**config.mk**
```make
export PLATFORM = asap7
export DESIGN_NAME = z88_sram_target_flat
export DESIGN_NICKNAME = d
export VERILOG_FILES = /design/src/rtl/z88_sram_target_if.sv /design/src/rtl/z88_sram_target.sv /design/src/flat_wrapper.sv
export SDC_FILE = /design/constraint.sdc
export NUM_CORES = 1
export LEC_CHECK = 0
export BUFFER_PORTS_ARGS = -buffer_cell BUFx2_ASAP7_75t_R
export CAP_MARGIN = 25
export CELL_PAD_IN_SITES_DETAIL_PLACEMENT = 0
export CELL_PAD_IN_SITES_GLOBAL_PLACEMENT = 1
export CORE_UTILIZATION = 41
export CORNER = BC
export CTS_CLUSTER_SIZE = 10
export DETAILED_ROUTE_END_ITERATION = 7
export PLACE_DENSITY_LB_ADDON = 0.15
export REMOVE_ABC_BUFFERS = 1
export SYNTH_ARGS = -nofsm -noshare
export SYNTH_HDL_FRONTEND = slang
export SYNTH_SLANG_ARGS = --single-unit
```
**constraint.sdc**
```tcl
# times in ps, capacitances in fF
create_clock -name clk -period 245 [get_ports clk]
set_clock_uncertainty 20 [all_clocks]
set_input_delay 49 -clock clk [delete_from_list [all_inputs] [get_ports clk]]
set_output_delay 49 -clock clk [all_outputs]
set_load 5 [all_outputs]
```
**src/rtl/z88_sram_target_if.sv**
```systemverilog
// Z88 strobe bus plus synchronous memory port, bundled for the SRAM target.
// slave = the target's view, master = the CPU/memory environment around it.
interface z88_sram_target_if #(
    parameter int AW = 19,
    parameter int DW = 8
);
    logic [AW-1:0] bus_a;
    logic [DW-1:0] bus_di;
    logic [DW-1:0] bus_do;
    logic          bus_ce_n;
    logic          bus_oe_n;
    logic          bus_we_n;
    logic          bus_wait_n;
    logic          mem_req;
    logic          mem_we;
    logic [AW-1:0] mem_addr;
    logic [DW-1:0] mem_wdata;
    logic          mem_ack;
    logic [DW-1:0] mem_rdata;
    logic          err;

    modport slave (
        input  bus_a, bus_di, bus_ce_n, bus_oe_n, bus_we_n, mem_ack, mem_rdata,
        output bus_do, bus_wait_n, mem_req, mem_we, mem_addr, mem_wdata, err
    );

    modport master (
        output bus_a, bus_di, bus_ce_n, bus_oe_n, bus_we_n, mem_ack, mem_rdata,
        input  bus_do, bus_wait_n, mem_req, mem_we, mem_addr, mem_wdata, err
    );
endinterface

```
**src/rtl/z88_sram_target.sv**
```systemverilog
// Turns each Z88 CE/OE/WE strobe into exactly one req/ack memory transaction,
// stalling the CPU via bus_wait_n until the memory answers or times out.
module z88_sram_target #(
    parameter int AW      = 19,
    parameter int DW      = 8,
    parameter int TIMEOUT = 15
) (
    input logic              clk,
    input logic              reset,
    z88_sram_target_if.slave bus
);
    localparam logic [1:0] IDLE = 2'd0;
    localparam logic [1:0] REQ  = 2'd1;
    localparam logic [1:0] HOLD = 2'd2;
    localparam logic [7:0] TO   = 8'(TIMEOUT);

    logic [1:0]    state;
    logic [7:0]    cnt;
    logic          req_q;
    logic          we_q;
    logic [AW-1:0] addr_q;
    logic [DW-1:0] wdata_q;
    logic [DW-1:0] do_q;
    logic          err_q;
    logic          start;
    logic          both;
    logic          wait_n;

    assign start = ~bus.bus_ce_n & (~bus.bus_oe_n | ~bus.bus_we_n);
    assign both  = ~bus.bus_oe_n & ~bus.bus_we_n;

    always_ff @(posedge clk or posedge reset) begin
        if (reset) begin
            state   <= IDLE;
            cnt     <= '0;
            req_q   <= 1'b0;
            we_q    <= 1'b0;
            addr_q  <= '0;
            wdata_q <= '0;
            do_q    <= '1;
            err_q   <= 1'b0;
        end else begin
            err_q <= 1'b0;
            case (state)
                IDLE: begin
                    if (start) begin
                        // both strobes low resolves to a write (we_n low wins)
                        addr_q  <= bus.bus_a;
                        wdata_q <= bus.bus_di;
                        we_q    <= ~bus.bus_we_n;
                        req_q   <= 1'b1;
                        cnt     <= '0;
                        state   <= REQ;
                    end
                end
                REQ: begin
                    // ack on the last allowed cycle still counts as success
                    if (bus.mem_ack) begin
                        req_q <= 1'b0;
                        if (!we_q) do_q <= bus.mem_rdata;
                        state <= HOLD;
                    end else if (cnt == TO) begin
                        req_q <= 1'b0;
                        if (!we_q) do_q <= '1;
                        err_q <= 1'b1;
                        state <= HOLD;
                    end else begin
                        cnt <= cnt + 8'd1;
                    end
                end
                HOLD: begin
                    if (bus.bus_ce_n || (bus.bus_oe_n && bus.bus_we_n)) state <= IDLE;
                end
                default: state <= IDLE;
            endcase
        end
    end

    // Stall is combinational in IDLE so the CPU sees it in the strobe cycle.
    always_comb begin
        wait_n = 1'b1;
        case (state)
            IDLE:    wait_n = ~start;
            REQ:     wait_n = 1'b0;
            default: wait_n = 1'b1;
        endcase
        if (reset) wait_n = 1'b1;
    end

    assign bus.bus_wait_n = wait_n;
    assign bus.bus_do     = do_q;
    assign bus.mem_req    = req_q;
    assign bus.mem_we     = we_q;
    assign bus.mem_addr   = addr_q;
    assign bus.mem_wdata  = wdata_q;
    assign bus.err        = ~reset & (err_q | ((state == IDLE) & start & both));
endmodule

```
**src/flat_wrapper.sv**
```systemverilog
// flat-port wrapper written by rule: the top's interface ports become plain ports
module z88_sram_target_flat 
#(
    parameter int AW      = 19,
    parameter int DW      = 8,
    parameter int TIMEOUT = 15
)
  (clk, reset, bus_bus_a, bus_bus_di, bus_bus_ce_n, bus_bus_oe_n, bus_bus_we_n, bus_mem_ack, bus_mem_rdata, bus_bus_do, bus_bus_wait_n, bus_mem_req, bus_mem_we, bus_mem_addr, bus_mem_wdata, bus_err);
  z88_sram_target_if #(.AW(AW), .DW(DW)) bus_i ();
  input logic clk;
  input logic reset;
  input wire logic [$bits(bus_i.bus_a)-1:0] bus_bus_a;
  input wire logic [$bits(bus_i.bus_di)-1:0] bus_bus_di;
  input wire logic [$bits(bus_i.bus_ce_n)-1:0] bus_bus_ce_n;
  input wire logic [$bits(bus_i.bus_oe_n)-1:0] bus_bus_oe_n;
  input wire logic [$bits(bus_i.bus_we_n)-1:0] bus_bus_we_n;
  input wire logic [$bits(bus_i.mem_ack)-1:0] bus_mem_ack;
  input wire logic [$bits(bus_i.mem_rdata)-1:0] bus_mem_rdata;
  output wire logic [$bits(bus_i.bus_do)-1:0] bus_bus_do;
  output wire logic [$bits(bus_i.bus_wait_n)-1:0] bus_bus_wait_n;
  output wire logic [$bits(bus_i.mem_req)-1:0] bus_mem_req;
  output wire logic [$bits(bus_i.mem_we)-1:0] bus_mem_we;
  output wire logic [$bits(bus_i.mem_addr)-1:0] bus_mem_addr;
  output wire logic [$bits(bus_i.mem_wdata)-1:0] bus_mem_wdata;
  output wire logic [$bits(bus_i.err)-1:0] bus_err;
  assign bus_i.bus_a = bus_bus_a;
  assign bus_i.bus_di = bus_bus_di;
  assign bus_i.bus_ce_n = bus_bus_ce_n;
  assign bus_i.bus_oe_n = bus_bus_oe_n;
  assign bus_i.bus_we_n = bus_bus_we_n;
  assign bus_i.mem_ack = bus_mem_ack;
  assign bus_i.mem_rdata = bus_mem_rdata;
  assign bus_bus_do = bus_i.bus_do;
  assign bus_bus_wait_n = bus_i.bus_wait_n;
  assign bus_mem_req = bus_i.mem_req;
  assign bus_mem_we = bus_i.mem_we;
  assign bus_mem_addr = bus_i.mem_addr;
  assign bus_mem_wdata = bus_i.mem_wdata;
  assign bus_err = bus_i.err;
  z88_sram_target #(.AW(AW), .DW(DW), .TIMEOUT(TIMEOUT)) u_core (.clk(clk), .reset(reset), .bus(bus_i));
endmodule
```
**asap7_excerpts/config.mk**
```make
# Excerpt of asap7/config.mk
# A value set with ?= is a default, which the design's own settings replace.
export DONT_USE_CELLS          = *x1p*_ASAP7* *xp*_ASAP7*
export DONT_USE_CELLS          += SDF* ICG*
export PLACE_DENSITY ?= 0.60
export MIN_ROUTING_LAYER       ?= M2
export MIN_CLK_ROUTING_LAYER   ?= M4
export MAX_ROUTING_LAYER       ?= M7
```
**asap7_excerpts/tech.lef**
```lef
# Excerpt of asap7/lef/asap7_tech_1x_201209.lef
LAYER M2
  TYPE ROUTING ;
  DIRECTION HORIZONTAL ;
  WIDTH 0.018 ;
  PITCH 0.045 0.036 ;
END M2
LAYER M3
  TYPE ROUTING ;
  DIRECTION VERTICAL ;
  PITCH 0.036 ;
  WIDTH 0.018 ;
END M3
LAYER M4
  TYPE ROUTING ;
  DIRECTION HORIZONTAL ;
  PITCH 0.048 ;
  WIDTH 0.024 ;
END M4
LAYER M5
  TYPE ROUTING ;
  DIRECTION VERTICAL ;
  PITCH 0.048 ;
  WIDTH 0.024 ;
END M5
LAYER M6
  TYPE ROUTING ;
  DIRECTION HORIZONTAL ;
  PITCH 0.064 ;
  WIDTH 0.032 ;
END M6
LAYER M7
  TYPE ROUTING ;
  DIRECTION VERTICAL ;
  PITCH 0.064 ;
  WIDTH 0.032 ;
  TYPE ROUTING ;
  DIRECTION VERTICAL ;
END M7
# Excerpt of asap7/lef/asap7sc7p5t_28_R_1x_220121a.lef
SITE asap7sc7p5t
  CLASS CORE ;
  SIZE 0.054 BY 0.270 ;
END asap7sc7p5t
```
**asap7_excerpts/setRC.tcl**
```tcl
# Excerpt of asap7/setRC.tcl
# kohm/um and fF/um, for estimates until the routed wires are extracted.
set_layer_rc -layer M2 -resistance 4.62311E-02 -capacitance 1.84542E-01
set_layer_rc -layer M3 -resistance 3.63251E-02 -capacitance 1.53955E-01
set_layer_rc -layer M4 -resistance 2.03083E-02 -capacitance 1.89434E-01
set_layer_rc -layer M5 -resistance 1.93005E-02 -capacitance 1.71593E-01
set_layer_rc -layer M6 -resistance 1.18619E-02 -capacitance 1.76146E-01
set_layer_rc -layer M7 -resistance 1.25311E-02 -capacitance 1.47030E-01
set_wire_rc -signal -resistance 3.23151E-02 -capacitance 1.73323E-01
set_wire_rc -clock -resistance 5.13971E-02 -capacitance 1.44549E-01
```
**asap7_excerpts/cells.lib**
```liberty
/* Excerpt of the cell library that the flow read, with its values unchanged. Cells: for some kinds
   of gate, the type with the most total area after synthesis. It also covers part of the worst
   setup path after layout. Some of that path's arcs have their delay table, with only the index
   points near the path's slews and loads. Units and nominal conditions, the same in each file, are
   given once. Other cells, attributes and tables are omitted. */
/* asap7/lib/NLDM/asap7sc7p5t_AO_RVT_FF_nldm_211120.lib.gz */
library (asap7sc7p5t_AO_RVT_FF_nldm_211120) {
  delay_model : table_lookup;
  capacitive_load_unit (1,ff);
  leakage_power_unit : "1pW";
  time_unit : "1ps";
  voltage_unit : "1V";
  nom_temperature : 0;
  nom_voltage : 0.77;
  operating_conditions (PVT_0P77V_0C) {
    process : 1;
    temperature : 0;
    voltage : 0.77;
  }
  cell (AOI22x1_ASAP7_75t_R) {
    area : 0.1458;
    leakage_power () {
      value : 122.703;
    }
    pin (Y) {
      direction : output;
      function : "(!A1 * !B1) + (!A1 * !B2) + (!A2 * !B1) + (!A2 * !B2)";
    }
    pin (A1) {
      direction : input;
      capacitance : 1.19891;
    }
    pin (A2) {
      direction : input;
      capacitance : 1.33496;
    }
    pin (B1) {
      direction : input;
      capacitance : 1.10319;
    }
    pin (B2) {
      direction : input;
      capacitance : 1.24856;
    }
  }
}
/* asap7/lib/NLDM/asap7sc7p5t_INVBUF_RVT_FF_nldm_220122.lib.gz */
library (asap7sc7p5t_INVBUF_RVT_FF_nldm_211120) {
  lu_table_template (delay_template_7x7_x1) {
    variable_1 : input_net_transition;
    variable_2 : total_output_net_capacitance;
  }
  cell (BUFx3_ASAP7_75t_R) {
    area : 0.08748;
    pin (Y) {
      direction : output;
      function : "A";
      timing () {
        related_pin : "A";
        timing_sense : positive_unate;
        timing_type : combinational;
        cell_rise (delay_template_7x7_x1) {
          index_1 ("5, 10, 20");
          index_2 ("2.88, 5.76, 11.52");
          values ( \
            "13.2707, 16.1685, 21.4832", \
            "14.7776, 17.6644, 22.9715", \
            "17.495, 20.3944, 25.6585" \
          );
        }
      }
    }
    pin (A) {
      direction : input;
      capacitance : 0.693513;
    }
  }
  cell (INVx1_ASAP7_75t_R) {
    area : 0.04374;
    leakage_power () {
      value : 32.6162;
    }
    pin (Y) {
      direction : output;
      function : "!A";
      timing () {
        related_pin : "A";
        timing_sense : negative_unate;
        timing_type : combinational;
        cell_fall (delay_template_7x7_x1) {
          index_1 ("20, 40, 80");
          index_2 ("1.44, 2.88");
          values ( \
            "10.1602, 14.3589", \
            "13.0167, 18.6943", \
            "16.525, 24.021" \
          );
        }
      }
    }
    pin (A) {
      direction : input;
      capacitance : 0.683716;
    }
  }
}
/* asap7/lib/NLDM/asap7sc7p5t_OA_RVT_FF_nldm_211120.lib.gz */
library (asap7sc7p5t_OA_RVT_FF_nldm_211120) {
  cell (OA21x2_ASAP7_75t_R) {
    area : 0.10206;
    leakage_power () {
      value : 118.393;
    }
    pin (Y) {
      direction : output;
      function : "(A1 * B) + (A2 * B)";
    }
    pin (A1) {
      direction : input;
      capacitance : 0.618357;
    }
    pin (A2) {
      direction : input;
      capacitance : 0.64849;
    }
    pin (B) {
      direction : input;
      capacitance : 0.636321;
    }
  }
}
/* asap7/lib/NLDM/asap7sc7p5t_SIMPLE_RVT_FF_nldm_211120.lib.gz */
library (asap7sc7p5t_SIMPLE_RVT_FF_nldm_250407) {
  lu_table_template (delay_template_7x7) {
    variable_1 : input_net_transition;
    variable_2 : total_output_net_capacitance;
  }
  cell (OR2x2_ASAP7_75t_R) {
    area : 0.08748;
    cell_leakage_power : 106.799;
    leakage_power () {
      value : 106.799;
    }
    pin (Y) {
      direction : output;
      function : "(A) + (B)";
    }
    pin (A) {
      direction : input;
      capacitance : 0.574119;
    }
    pin (B) {
      direction : input;
      capacitance : 0.572042;
    }
  }
  cell (OR3x1_ASAP7_75t_R) {
    area : 0.08748;
    pin (Y) {
      direction : output;
      function : "(A) + (B) + (C)";
      timing () {
        related_pin : "A";
        timing_sense : positive_unate;
        timing_type : combinational;
        cell_fall (delay_template_7x7) {
          index_1 ("10, 20");
          index_2 ("0.72, 1.44, 2.88");
          values ( \
            "19.2306, 21.7854, 26.045", \
            "22.079, 24.6317, 28.8915" \
          );
        }
      }
    }
    pin (A) {
      direction : input;
      capacitance : 0.653695;
    }
    pin (B) {
      direction : input;
      capacitance : 0.613187;
    }
    pin (C) {
      direction : input;
      capacitance : 0.646268;
    }
  }
}
/* asap7/lib/NLDM/asap7sc7p5t_SEQ_RVT_FF_nldm_220123.lib */
library (asap7sc7p5t_SEQ_RVT_FF_nldm_220123) {
  lu_table_template (delay_template_7x7) {
    variable_1 : input_net_transition;
    variable_2 : total_output_net_capacitance;
  }
  cell (DFFASRHQNx1_ASAP7_75t_R) {
    area : 0.37908;
    leakage_power () {
      value : 190.671;
    }
    pin (QN) {
      direction : output;
      function : "IQN";
      timing () {
        related_pin : "CLK";
        timing_sense : non_unate;
        timing_type : rising_edge;
        cell_rise (delay_template_7x7) {
          index_1 ("10, 20, 40");
          index_2 ("0.72, 1.44, 2.88");
          values ( \
            "38.459, 42.001, 47.8334", \
            "41.1668, 44.7092, 50.5411", \
            "45.1073, 48.6359, 54.4694" \
          );
        }
      }
    }
    pin (CLK) {
      direction : input;
      capacitance : 0.503152;
    }
    pin (D) {
      direction : input;
      capacitance : 0.623429;
    }
    pin (RESETN) {
      direction : input;
      capacitance : 0.802909;
    }
    pin (SETN) {
      direction : input;
      capacitance : 1.16446;
    }
    ff (IQN,IQNN) {
      clear : "!SETN";
      clocked_on : "CLK";
      next_state : "!D";
      preset : "!RESETN";
    }
  }
}
```
Use of the excerpt's cells after synthesis

Cells by type:

| library cell                  | number | total area (um^2) |
|---|---|---|
| DFFASRHQNx1                   | 48     | 18.196 |
| OA21x2                        | 28     | 2.858 |
| INVx1                         | 59     | 2.581 |
| OR2x2                         | 27     | 2.362 |
| AOI22x1                       | 9      | 1.312 |
| OR3x1                         | 8      | 0.700 |
| BUFx3                         | 1      | 0.087 |
| types not in the excerpt (24) | 53     | 5.905 |
| all cells                     | 233    | 34.001 |

Cell delays on the worst setup path of the routed design

With extracted wires. A load is pins plus wire; the timer also models wire resistance, so a delay can differ from the table's value at that load.

Kind: flip-flop to output port
Launch clock arrival: 40.3 ps

Arc by arc:

| library cell | timing arc | transitions  | wire delay to the input (ps) | input slew (ps) | fanout | output load (fF) | arc delay (ps) | arrival at the output (ps) |
|---|---|---|---|---|---|---|---|---|
| DFFASRHQNx1  | CLK -> QN  | rise -> rise | 0.0                          | 30.7            | 2      | 1.90             | 48.6           | 88.9 |
| INVx1        | A -> Y     | rise -> fall | 0.3                          | 21.7            | 2      | 1.58             | 10.8           | 99.9 |
| OR3x1        | B -> Y     | fall -> fall | 0.1                          | 13.2            | 2      | 1.49             | 23.7           | 123.7 |
| OR3x1        | A -> Y     | fall -> fall | 0.1                          | 12.5            | 1      | 1.15             | 21.4           | 145.2 |
| AOI21x1      | A2 -> Y    | fall -> rise | 0.1                          | 10.7            | 1      | 0.75             | 9.0            | 154.2 |
| BUFx3        | A -> Y     | rise -> rise | 0.1                          | 11.3            | 1      | 5.20             | 17.2           | 171.5 |

Arrival: 172.0 ps
Required time: 176.0 ps
Slack: 4.0 ps

==> results.sh <==
export IMPL_hold_class="in -> reg"
export IMPL_gp_congestion=0.501
export IMPL_drv_cap=0
export IMPL_ant_nets=0
export IMPL_synthCells=233
export IMPL_post_route_min_period_ps=241
export IMPL_outcome="complete, no violations"
export IMPL_grt_max_degree=33
export IMPL_crit_chain="INVx1 -> OR3x1 -> OR3x1 -> AOI21x1 -> BUFx3"
export IMPL_max_freq_ghz=4.15
export IMPL_antenna_cells=0
export IMPL_numCtsBuffers=5
export IMPL_crit_arrival_ps=172
export IMPL_die_area_um2=123
export IMPL_cp_num_buf_inv=2
export IMPL_grt_use_total=0.0736
export IMPL_fin_nets=422
export IMPL_finalCritPeriodShare=0.983
export IMPL_peakVddDrop_mv=7.22
export IMPL_yosysUniqueCellTypes=31
export IMPL_start_util=0.421
export IMPL_drc=0
export IMPL_holdWs_ps=4.33
export IMPL_synth_seq_cells=48
export IMPL_die_width_um=11.1
export IMPL_placed_area_um2=43.8
export IMPL_syn2layout_area_growth_pct=34.7
export IMPL_slowest_stage="DFFASRHQNx1"
export IMPL_cp_max_fo=2
export IMPL_ios=80
export IMPL_wl_m2_um=269
export IMPL_global_route_usage_m4=0.0256
export IMPL_final_area_um2=45.8
export IMPL_htreeDepth=2
export IMPL_max_stage_delay_ps=49
export IMPL_tightest_slew_ps=110
export IMPL_overflow=0
export IMPL_syn_area_um2=34.0
export IMPL_p_leak_nw=22.6
export IMPL_m2_usage=0.166
export IMPL_setup_viol=0
export IMPL_relSlewSlack=0.658
export IMPL_crit_type="reg -> out"
export IMPL_synth_area_per_cell_um2=0.146
export IMPL_startpoint_type="flip-flop"
export IMPL_detail_route_first_pass_iterations=2
export IMPL_crit_top_cell="OR3x1"
export IMPL_hold_viol_final=0
export IMPL_synth_comb_area_leader="compound AO/OA/AOI/OAI gates"
export IMPL_synth_compound_area_frac=0.202
export IMPL_grt_pass1_wl_mm=1.17
export IMPL_first_iter_violations=99
export IMPL_slew_violations=0
export IMPL_grt_pass1_vias=2528
export IMPL_portBuffers=79
export IMPL_cts_tree="built"
export IMPL_wirelength_um=707
export IMPL_synth_main_ff_cell="DFFASRHQNx1"
export IMPL_synth_warning_count=1
export IMPL_cp_end_kind="output pin"
export IMPL_grtUsagem3=0.142
export IMPL_clock_sinks=48
export IMPL_yosys_area_share_simple=0.158
export IMPL_wire_per_inst_um=1.58
export IMPL_synth_xor_area_frac=0
export IMPL_async_reset_ff_frac=1.00
export IMPL_required_ps=176
export IMPL_dr_total_vias=2544
export IMPL_row_count=33
export IMPL_die_h_um=11.1
export IMPL_pwr_density_cell_mw_per_mm2=30500
export IMPL_wl_m4_um=67
export IMPL_p_total_w=0.00140
export IMPL_drive_above_1_share=0.490
export IMPL_core_area_um2=80.8
export IMPL_dr_wl_m3_um=330
export IMPL_rsz0062_at_grt="yes"
export IMPL_dp_hpwl_um=543
export IMPL_ys_seq_area_frac=0.535
export IMPL_clk_path_buf_depth=2
export IMPL_cts_root_buf="BUFx2"
export IMPL_synth_adder_area_share=0
export IMPL_clk_pin_slew_ps=32
export IMPL_top_usage_layer="M2"
export IMPL_crit_family="flip-flops"
export IMPL_via_per_inst=5.68
export IMPL_clock_latency_ps=41
-- through the flow --
stage / cells / worst slack [ps] / util / TNS [ps]
2_1_floorplan: 269 / -41.5 / - / -1177
3_3_place_gp: 425 / 15.2 / 0.542 / 0
3_5_place_dp: 425 / 14.6 / 0.542 / 0
4_1_cts: 446 / 3.31 / 0.564 / 0
5_1_grt: 448 / -1.80 / 0.567 / -1.80
6_report: 448 / 4.04 / 0.567 / 0
-- Yosys cell counts, drive strengths merged, types with 3 or more instances --
| library cell | instances | share of area |
|---|---|---|
| OR3 | 8 | 0.021 |
| AO21 | 4 | 0.010 |
| AOI22 | 9 | 0.039 |
| OA211 | 3 | 0.010 |
| AND2 | 5 | 0.013 |
| OA21 | 28 | 0.084 |
| AND4 | 6 | 0.019 |
| DFFASRHQN | 48 | 0.54 |
| INV | 59 | 0.076 |
| OR2 | 27 | 0.069 |
| BUF | 11 | 0.028 |
| NOR2 | 4 | 0.010 |
-- worst paths after layout --
kind                                                 from                             endpoint  slack, ps  cells past startpoint
setup / recovery              u_core.state[1]$_DFFE_PP0P_                              bus_err          4                      5
hold / removal                               bus_bus_we_n        u_core.bus.mem_we$_DFFE_PP0P_          4                      3
setup reg to reg              u_core.state[1]$_DFFE_PP0P_  u_core.bus.mem_addr[12]$_DFFE_PP0P_          8                      8
hold reg to reg            u_core.bus.mem_req$_DFFE_PP0P_       u_core.bus.mem_req$_DFFE_PP0P_         19                      1
max in group asynchronous                           reset  u_core.bus.mem_addr[17]$_DFFE_PP0P_        130                      3
min in group asynchronous                           reset  u_core.bus.mem_wdata[3]$_DFFE_PP0P_         11                      2
-- report_power, final --
group / internal, W / leakage [nW] / switching, W
combinational: 0.000297 / 16.3 / 0.000416
sequential: 0.000465 / 5.70 / 0.0000575
clock: 0.0000671 / 0.571 / 0.0000942
-- routing by layer --
| metal | share of wire | vias to the layer above |
|---|---|---|
| M5 | 0.057 | 0 |
| M3 | 0.47 | 160 |
| M6 | 0 | 0 |
| M1 | - | 985 |
| M2 | 0.38 | 1358 |
| M4 | 0.095 | 41 |
| M7 | 0 | - |
-- logic make-up (layout without fill, tap and decap cells) --
group,Yosys count,after routing
DFF,48,48
other,1,48
and+or+nand+nor,58,58
buffers and inverters,70,172
AOI/OAI and AO/OA,56,56
-- worst reg2reg max path: cells and delay by family (launching register included) --
family | cells | stage delay [ps]
buffers and inverters | 6 | 108
AO/OA/AOI/OAI | 1 | 25
flip-flops | 1 | 49
AND/OR/NAND/NOR | 1 | 24
-- final cells by class --
type | instances | area (um2)
flip-flops and latches | 48 | 18.2
fillers | 495 | 35.0
tie cells | 48 | 2.10
well taps | 66 | 1.92
clock inverters | 1 | 0.0729
inverters | 59 | 2.60
repair buffers | 105 | 7.98
multi-input cells | 114 | 12.2
clock buffers | 7 | 0.714
-- cells in the final DEF (no fill, tap or decap), drive strengths merged, types with 3 or more instances in the layout --
| master | n |
|---|---|
| BUF | 112 |
| INV | 60 |
| DFFASRHQN | 48 |
| TIEHI | 48 |
| OA21 | 28 |
| OR2 | 27 |
| AOI22 | 9 |
| OR3 | 8 |
| AND4 | 6 |
| AND2 | 5 |
| AO21 | 4 |
| NOR2 | 4 |
| OA211 | 3 |
-- sequential cells by signal, indices dropped and copies added (netlist names) --
name and flops:
u_core.bus.bus_do 8, u_core.bus.mem_addr 19, u_core.bus.mem_req 1, u_core.bus.mem_wdata 8, u_core.bus.mem_we 1, u_core.cnt 8
u_core.err_q 1, u_core.state 2
-- what timing repair did --
| action | 4_1_cts | 5_1_grt |
|---|---|---|
| endpoints found under the hold margin | 9 | 0 |
| setup buffers | 4 | 2 |
| hold buffers | 9 | 0 |
| gates resized for setup | 2 | 0 |
| pin swaps | 1 | 2 |
| setup endpoints to repair | 1 | 1 |
(Power assumes the default switching activity.)
